$ cat config.mk
export PLATFORM = asap7
export DESIGN_NAME = train_sequencer
export DESIGN_NICKNAME = d
export VERILOG_FILES = /design/src/rtl/train_sequencer.sv
export SDC_FILE = /design/constraint.sdc
export NUM_CORES = 1
export LEC_CHECK = 0
export ABC_CLOCK_PERIOD_IN_PS = 290
export BUFFER_PORTS_ARGS = -buffer_cell BUFx2_ASAP7_75t_R
export CAP_MARGIN = 20
export CORE_MARGIN = 1
export CORE_UTILIZATION = 47
export CORNER = TC
export CTS_BUF_LIST = BUFx16f_ASAP7_75t_R
export DETAILED_ROUTE_END_ITERATION = 7
export GPL_TIMING_DRIVEN = 0
export PLACE_DENSITY = 0.81
export SYNTH_ARGS = -nofsm -noshare
export SYNTH_HDL_FRONTEND = slang
export SYNTH_SLANG_ARGS = --single-unit
$ cat constraint.sdc
# times in ps, capacitances in fF
create_clock -name iCLK -period 290 [get_ports iCLK]
set_input_delay 29 -clock iCLK [delete_from_list [all_inputs] [get_ports iCLK]]
set_output_delay 29 -clock iCLK [all_outputs]
set_load 10 [all_outputs]
$ cat src/rtl/train_sequencer.sv
// -----------------------------------------------------------------------------
// train_sequencer
//   Top-level run controller for the layer pipeline. A run is NS samples per
//   epoch over NE epochs (training) or a single epoch (inference). Sample
//   addresses go to the input-side sample memory over a valid/ready handshake.
//   Completion tokens from the network tail retire in-flight samples. The
//   number of outstanding samples is bounded by DEPTH, or by 1 when
//   BURST="no". The pipeline is fully drained at every epoch boundary.
//
// Ports
//   iCLK, iRST          clock (rising edge), asynchronous active-low reset
//   iStart, iTrain      run request and run type (1=train), sampled in IDLE
//   oMode, oLR          network-wide mode and learning-rate select
//   oValid_BM_Sample    sample issue valid
//   iReady_BM_Sample    sample issue ready
//   oData_BM_Sample     sample address
//   iValid_AM_Done      completion token valid from the network tail
//   oReady_AM_Done      completion token accept
//   oEpoch              current epoch index
//   oBusy               run active
//   oDone               one-cycle pulse at run end
// -----------------------------------------------------------------------------
module train_sequencer #(
    parameter int    NS        = 16,
    parameter int    NE        = 8,
    parameter int    LR_EPOCHS = 4,
    parameter int    DEPTH     = 4,
    parameter string BURST     = "yes"
) (
    input  logic                      iCLK,
    input  logic                      iRST,
    input  logic                      iStart,
    input  logic                      iTrain,
    output logic                      oMode,
    output logic                      oLR,
    output logic                      oValid_BM_Sample,
    input  logic                      iReady_BM_Sample,
    output logic [$clog2(NS)-1:0]     oData_BM_Sample,
    input  logic                      iValid_AM_Done,
    output logic                      oReady_AM_Done,
    output logic [$clog2(NE+1)-1:0]   oEpoch,
    output logic                      oBusy,
    output logic                      oDone
);

    localparam int AW    = $clog2(NS);
    localparam int EW    = $clog2(NE + 1);
    localparam int LIMIT = (BURST == "no") ? 1 : DEPTH;
    localparam int FW    = $clog2(LIMIT + 1);

    localparam logic [FW-1:0] LIMIT_W   = FW'(LIMIT);
    localparam logic [AW-1:0] LAST_IDX  = AW'(NS - 1);

    typedef enum logic [1:0] {
        S_IDLE,
        S_ISSUE,
        S_DRAIN,
        S_DONE
    } state_t;

    state_t          state_reg,    state_next;
    logic            mode_reg,     mode_next;
    logic [AW-1:0]   idx_reg,      idx_next;
    logic [EW-1:0]   epoch_reg,    epoch_next;
    logic [FW-1:0]   inflight_reg, inflight_next;

    logic issue_fire;
    logic done_fire;
    logic last_epoch;

    always_ff @(posedge iCLK or negedge iRST) begin
        if (!iRST) begin
            state_reg    <= S_IDLE;
            mode_reg     <= 1'b0;
            idx_reg      <= '0;
            epoch_reg    <= '0;
            inflight_reg <= '0;
        end else begin
            state_reg    <= state_next;
            mode_reg     <= mode_next;
            idx_reg      <= idx_next;
            epoch_reg    <= epoch_next;
            inflight_reg <= inflight_next;
        end
    end

    // Outputs are pure decodes of registered state, so oValid stays high with
    // a stable address until accepted: nothing but an issue can raise inflight.
    always_comb begin
        oValid_BM_Sample = (state_reg == S_ISSUE) && (inflight_reg < LIMIT_W);
        oReady_AM_Done   = ((state_reg == S_ISSUE) || (state_reg == S_DRAIN))
                           && (inflight_reg != '0);
        oData_BM_Sample  = idx_reg;
        oMode            = mode_reg;
        oLR              = mode_reg && (int'(epoch_reg) < LR_EPOCHS);
        oEpoch           = epoch_reg;
        oBusy            = (state_reg == S_ISSUE) || (state_reg == S_DRAIN);
        oDone            = (state_reg == S_DONE);
    end

    assign issue_fire = oValid_BM_Sample && iReady_BM_Sample;
    assign done_fire  = iValid_AM_Done && oReady_AM_Done;
    // Inference runs are a single epoch regardless of NE.
    assign last_epoch = mode_reg ? (int'(epoch_reg) + 1 >= NE) : 1'b1;

    always_comb begin
        state_next    = state_reg;
        mode_next     = mode_reg;
        idx_next      = idx_reg;
        epoch_next    = epoch_reg;
        inflight_next = inflight_reg;

        // Issue and completion in the same cycle cancel out.
        case ({issue_fire, done_fire})
            2'b10:   inflight_next = inflight_reg + FW'(1);
            2'b01:   inflight_next = inflight_reg - FW'(1);
            default: inflight_next = inflight_reg;
        endcase

        case (state_reg)
            S_IDLE: begin
                if (iStart) begin
                    state_next    = S_ISSUE;
                    mode_next     = iTrain;
                    idx_next      = '0;
                    epoch_next    = '0;
                    inflight_next = '0;
                end
            end
            S_ISSUE: begin
                if (issue_fire) begin
                    if (idx_reg == LAST_IDX) begin
                        idx_next   = '0;
                        state_next = S_DRAIN;
                    end else begin
                        idx_next = idx_reg + AW'(1);
                    end
                end
            end
            S_DRAIN: begin
                // Epoch only advances once empty, so oLR never changes
                // underneath a sample still in the network.
                if (inflight_reg == '0) begin
                    if (last_epoch) begin
                        state_next = S_DONE;
                    end else begin
                        epoch_next = epoch_reg + EW'(1);
                        state_next = S_ISSUE;
                    end
                end
            end
            S_DONE: begin
                state_next = S_IDLE;
            end
            default: begin
                state_next = S_IDLE;
            end
        endcase
    end

endmodule

# Word level (Yosys, flattened, before mapping)
# Cells that the tools add are included.
[word_totals]
regBits = 14
inputBits = 6
out_inout_bits = 14
word_cells = 56
[classes]
addsub = 5
magnitude_cmp = 3
n_eq_ne = 11
mux = 17
reduce_logical = 15
[op_table]
columns = ["cell", "n"]
rows = [
  ["$mux 4", 5],
  ["$pmux 4 s2", 2],
  ["$mux 2", 5],
  ["$add 4x1->4 const B", 2],
  ["$pmux 2 s4", 1],
  ["$reduce_and 4->1", 2],
  ["$eq 2x2->1 const B", 3],
  ["$mux 3", 2],
  ["$ne 2x2->1 const B", 3],
  ["$pmux 3 s2", 1],
  ["$add 4x1->5 const B", 1],
  ["$ge 5x4->1 const B", 1],
  ["$logic_and 1x1->1", 5],
  ["$eq 2x1->1 const B", 2],
  ["$eq 4x4->1 const B", 1],
  ["$lt 4x3->1 const B", 1],
  ["$ne 2x1->1 const B", 2],
  ["$reduce_bool 2->1", 2],
  ["$add 3x1->3 const B", 1],
  ["$logic_not 3->1", 1],
  ["$lt 3x3->1 const B", 1],
  ["$reduce_and 3->1", 1],
  ["$reduce_bool 3->1", 1],
  ["$sub 3x1->3 const B", 1],
  ["4 further kinds", 4],
]

# Logic depth before layout (Yosys ltp)
[depth]
ltp_word = 8
ltp_mapped = 8
ltp_nobuf = 7

# Least setup slack after synthesis
# Ideal clock, no wire load.
[synth_path]
path_kind = "reg-to-reg"
from = "reg state_reg[1]"
to = "reg inflight_reg[2]"
setup_ps = 20.2
arrival_ps = 316.5
required_time_ps = 269.8
slack_ps = -46.7
stages_incl_launch_ff = 8
n_path_buf = 0
period_less_slack_ps = 336.7
path_cell_list = "DFFASRHQNx1 > XOR2x2 > NAND3x1 > OR2x2 > FAx1 > AND5x1 > AO32x1 > OA211x2"
[synth_between]
elab_chain_cells = 8
elab_cells_between_ends = 13
cone_classes = "eq/ne (4); mux (3); reduce/logical (6)"
[synth_rtl]
columns = ["item", "line", "text"]
rows = [
  ["from (decl)", "61", "state_t state_reg, state_next;"],
  ["from (signal assigned)", "79", "state_reg <= state_next;"],
  ["$eq 2x1->1 / $eq 2x2->1 (equally long branches)", "--", ""],
  ["$logic_or 1x1->1 (*)", "--", ""],
  ["via oBusy", "42", "output logic oBusy,"],
  ["$logic_and 1x1->1 (*)", "92", "&& (inflight_reg != '0);"],
  ["$logic_and 1x1->1 (*)", "102", "assign done_fire = iValid_AM_Done && oReady_AM_Done;"],
  ["$eq 2x1->1 / $eq 2x2->1 (equally long branches)", "114", "case ({issue_fire, done_fire})"],
  ["$pmux 3 s2 (*)", "114", ""],
  ["$mux 3", "122", "if (iStart) begin"],
  ["$mux 3 (*)", "120", "case (state_reg)"],
  ["via inflight_next[2]", "65", "logic [FW-1:0] inflight_reg, inflight_next;"],
  ["to (signal assigned)", "83", "inflight_reg <= inflight_next;"],
  ["to (decl)", "65", ""],
]
# Mark *: on every way through the listed nets, which the timed path passes. The rest lies on a longest branch.
# A chain may end at the register's enable or synchronous reset.

# Worst setup path in the final report
[layout_path]
from = "reg state_reg[0]"
to = "reg inflight_reg[2]"
[layout_between]
elab_chain_cells = 8
elab_cells_between_ends = 13
cone_classes = "eq/ne (4); mux (3); reduce/logical (6)"
[layout_rtl]
columns = ["item", "line", "text"]
rows = [
  ["$eq 2x1->1 / $eq 2x2->1 (equally long branches)", "90, 91", ""],
  ["$logic_or 1x1->1", "91", "oReady_AM_Done = ((state_reg == S_ISSUE) || (state_reg == S_DRAIN))"],
  ["$logic_and 1x1->1", "92", ""],
  ["$logic_and 1x1->1", "102", ""],
  ["$eq 2x1->1 / $eq 2x2->1 (equally long branches)", "114", ""],
  ["$pmux 3 s2", "114", ""],
  ["$mux 3", "122", ""],
  ["$mux 3 (*)", "120", ""],
  ["via inflight_next[2]", "65", ""],
]
# Marks and branches as above.

==> results.md <==
* Slowest CP cell: DFFASRHQNx1
* Largest stage delay on the critical path at 76 ps
* Total Neg Setup Slack at -17.78 ps
* Final hold vios at 2
* Clock Skews at 1.202 ps
* Final nets at 147
* Initial DRC Count at 14
* Skew-Pair Late Insertion Delay at 35 ps
* Final hold slack at -0.5614 ps
* Worst setup EP type: register
* Pre-Repair DR Iteration Count at 2
* Max-cap viol count at 0
* Syn Inst Count at 96
* Die extent in y at 7.451 um
* Rows at 19
* Sw frac at 0.4576
* Critical Path End: inflight_reg[2]
* CTS Hold Bufs at 0
* Die Span X at 7.451 um
* Setup CP Type: register to register
* Global-route wire length before repair at about 470 um
* CP Data Arrival Time at 325 ps
* Drt wl/cell at 1.605 um
* Leakage at approximately 15 nW
* Final setup viols at 1
* Antenna viol nets, final at 0
* Slew margin rel. at 0.7792
* Total GRT Usage at 0.06323
* Power Internal at roughly 0.27 mW
* CTS tree: done
* Core area at 27.70 um^2
* Failing checks: negative hold slack, negative setup slack
* Fillers at 133
* Area Overhead vs Synth at 33.71%
* Layout cell share with drive strength beyond 1 at 0.4604
* Worst-Margin Slew at 70.64 ps
* Worst slack, placed at -35.51 ps
* Initial Util at 0.5042
* DP Wirelength at roughly 210 um
* Post-Place Cells at 166
* TritonCTS Buffers at 3
* Maximum VDD drop at 0.01682 V
* Crit start category: register
* Crit-path max FO at 4
* Synth unique cells at 33
* Vias at ~1100
* Synthesis warning total at 1
* Net Sw Power at 0.2249 mW
* Post-route cell area at 18.68 um^2
* H-Tree Depth at 1
* Synth top area cells: DFFASRHQNx1, OR3x1, AND3x1
* IO Pins at 20
* Vias in the first global route at 1018
* Post-route total power at 0.4916 mW
* Reg-to-reg slack, setup at -18 ps
* Largest net degree at the start of global routing at 15
* Cell taking the most area after synthesis: DFFASRHQNx1
* PD cells at 26320 nW/um^2
* Clock root buffer: BUFx16f
* Yosys top cell area share at 0.3800
* Mapped Area at 13.97 um^2
* Avg Cell Area, Syn at 0.1455 um^2
* Fin crit share at 1.061
* R2R cell count at 7
* Post-Layout Cell Count at roughly 180
* Multi-input combinational cell area at 7.611 um^2
* Period minus WS final at 307.8 ps
* Pins Over Slew Limit at 0
* Post-route DRC at 0
* Share of power burned in registers at 0.212
* Dpl cell area at 17.03 um^2
* RSZ-0062 raised after global routing: yes
* Hold/Removal Path Class: input port to async pin
* Post-Route WL at roughly 280 um
* Setup WS post-layout at -17.78 ps
* Sequential area share after synthesis at 0.3800
* Comb pwr share at 0.589
* Number of port buffers at 19
* CP cell instances: XOR2x2, NAND3x1, OR2x2, FAx1, AND5x1, AO32x1, OA211x2
* Crit. Startpoint: state_reg[0]
* Clk sinks at 14
* FF-to-FF End: inflight_reg[2]
* GPL Wtd Cong at 0.4805
* Critical Path RT at just over 300 ps
* R2r startpoint: state_reg[0]
* Clock power share at 0.199
* Maximum operating frequency at approximately 3200 MHz
* Status: finished with violations
* Clock transition at path regs at 9 ps
* N_diodes at 0
* #FFs+latches synth at 14
* Die ar. at 55.52 um^2
* GRT overflow at 0
* Final Util at 0.6742
* Vias per std cell at 6.373
* CTS Buffer Depth at 2
* Register Area at approximately 5.3 um^2
[repair_timing]
item,CTS,global route
gates resized for setup,1,0
pin swaps,5,0
setup buffers,3,4
cloned,0,0
setup endpoints to repair,1,1
[Yosys cell counts]
cell type    instances
AND5x1               3
AO32x1               3
AO211x2              1
NAND3x1              3
AND3x2               1
OR3x1                7
TIEHIx1              1
FAx1                 1
INVx2                2
AND4x1               1
BUFx4f               1
INVx1               11
OA21x2               4
OA211x2              2
AND2x4               1
DFFASRHQNx1         14
OR2x2                4
OA31x2               1
AND4x2               2
AO22x2               2
AO31x2               1
BUFx6f               2
OR2x4                1
AOI221x1             2
AND2x2               5
NOR2x1               2
AND3x1               6
AND5x2               1
AO21x1               4
OAI21x1              2
AO21x2               1
NAND2x1              3
XOR2x2               1
[layer usage]
layer | routed length (um) | GRT usage | up-vias
M6 | 0 | 0 | 0
M7 | 0 | 0 | -
M4 | 26 | 0.01014 | 21
M1 | - | - | 415
M5 | 16 | 0.03030 | 0
M3 | 144 | 0.1316 | 91
M2 | 96 | 0.1355 | 601
[cell type report]
type,count,share of cell area
multi-input cells,65,0.4075
inverters,13,0.03279
repair buffers,26,0.1069
well taps,38,0.05933
tie cells,14,0.03279
flip-flops and latches,14,0.2842
clock inverters,1,0.003123
clock buffers,3,0.05152
plain buffers,3,0.02186
[how the worst min path moves through the flow]
stage | cells after the start | endpoint | from | slack (ps)
finish | 1 | oEpoch[3] | iRST | -0.6
global route | 1 | oEpoch[3] | iRST | 1
CTS | 1 | oEpoch[3] | iRST | 0.8
detailed placement | 1 | oEpoch[3] | iRST | 38
global placement | 1 | oEpoch[3] | iRST | 37
floorplan | 0 | inflight_reg[0] | iRST | 8
[worst max-delay path, delay by kind of cell, from the launching register on]
family | cells | cell delay [ps]
simple gates | 3 | 87
flops | 1 | 76
compound gates | 2 | 51
xor+xnor | 1 | 47
fa+ha+maj | 1 | 28
[power groups by stage]
stage	clock network (mW)	logic (mW)	registers, mW
after CTS	0.0981	0.280	0.104
after floorplan	0	0.232	0.102
after global routing	0.100	0.298	0.106
after detailed placement	0	0.273	0.105
after global placement	0	0.269	0.104
final	0.0979	0.289	0.104
[cell usage in the layout (no fill, tap or decap), drive strengths merged, types with 3 or more instances in the layout]
| cell | count |
|---|---|
| AND5 | 4 |
| TIEHI | 14 |
| AND4 | 3 |
| INV | 14 |
| AND3 | 7 |
| NAND2 | 3 |
| OA21 | 4 |
| OR3 | 7 |
| AO21 | 5 |
| OR2 | 5 |
| BUF | 32 |
| NAND3 | 3 |
| AO32 | 3 |
| DFFASRHQN | 14 |
| AND2 | 6 |
[cells by family after synthesis]
kind of cell	share of synthesized area
flops	0.3800
other cells	0.003132
simple gates	0.2996
compound gates	0.2192
fa+ha+maj	0.01461
xor+xnor	0.01148
buf+inv	0.07203
Power figures use the tool's default switching activity.
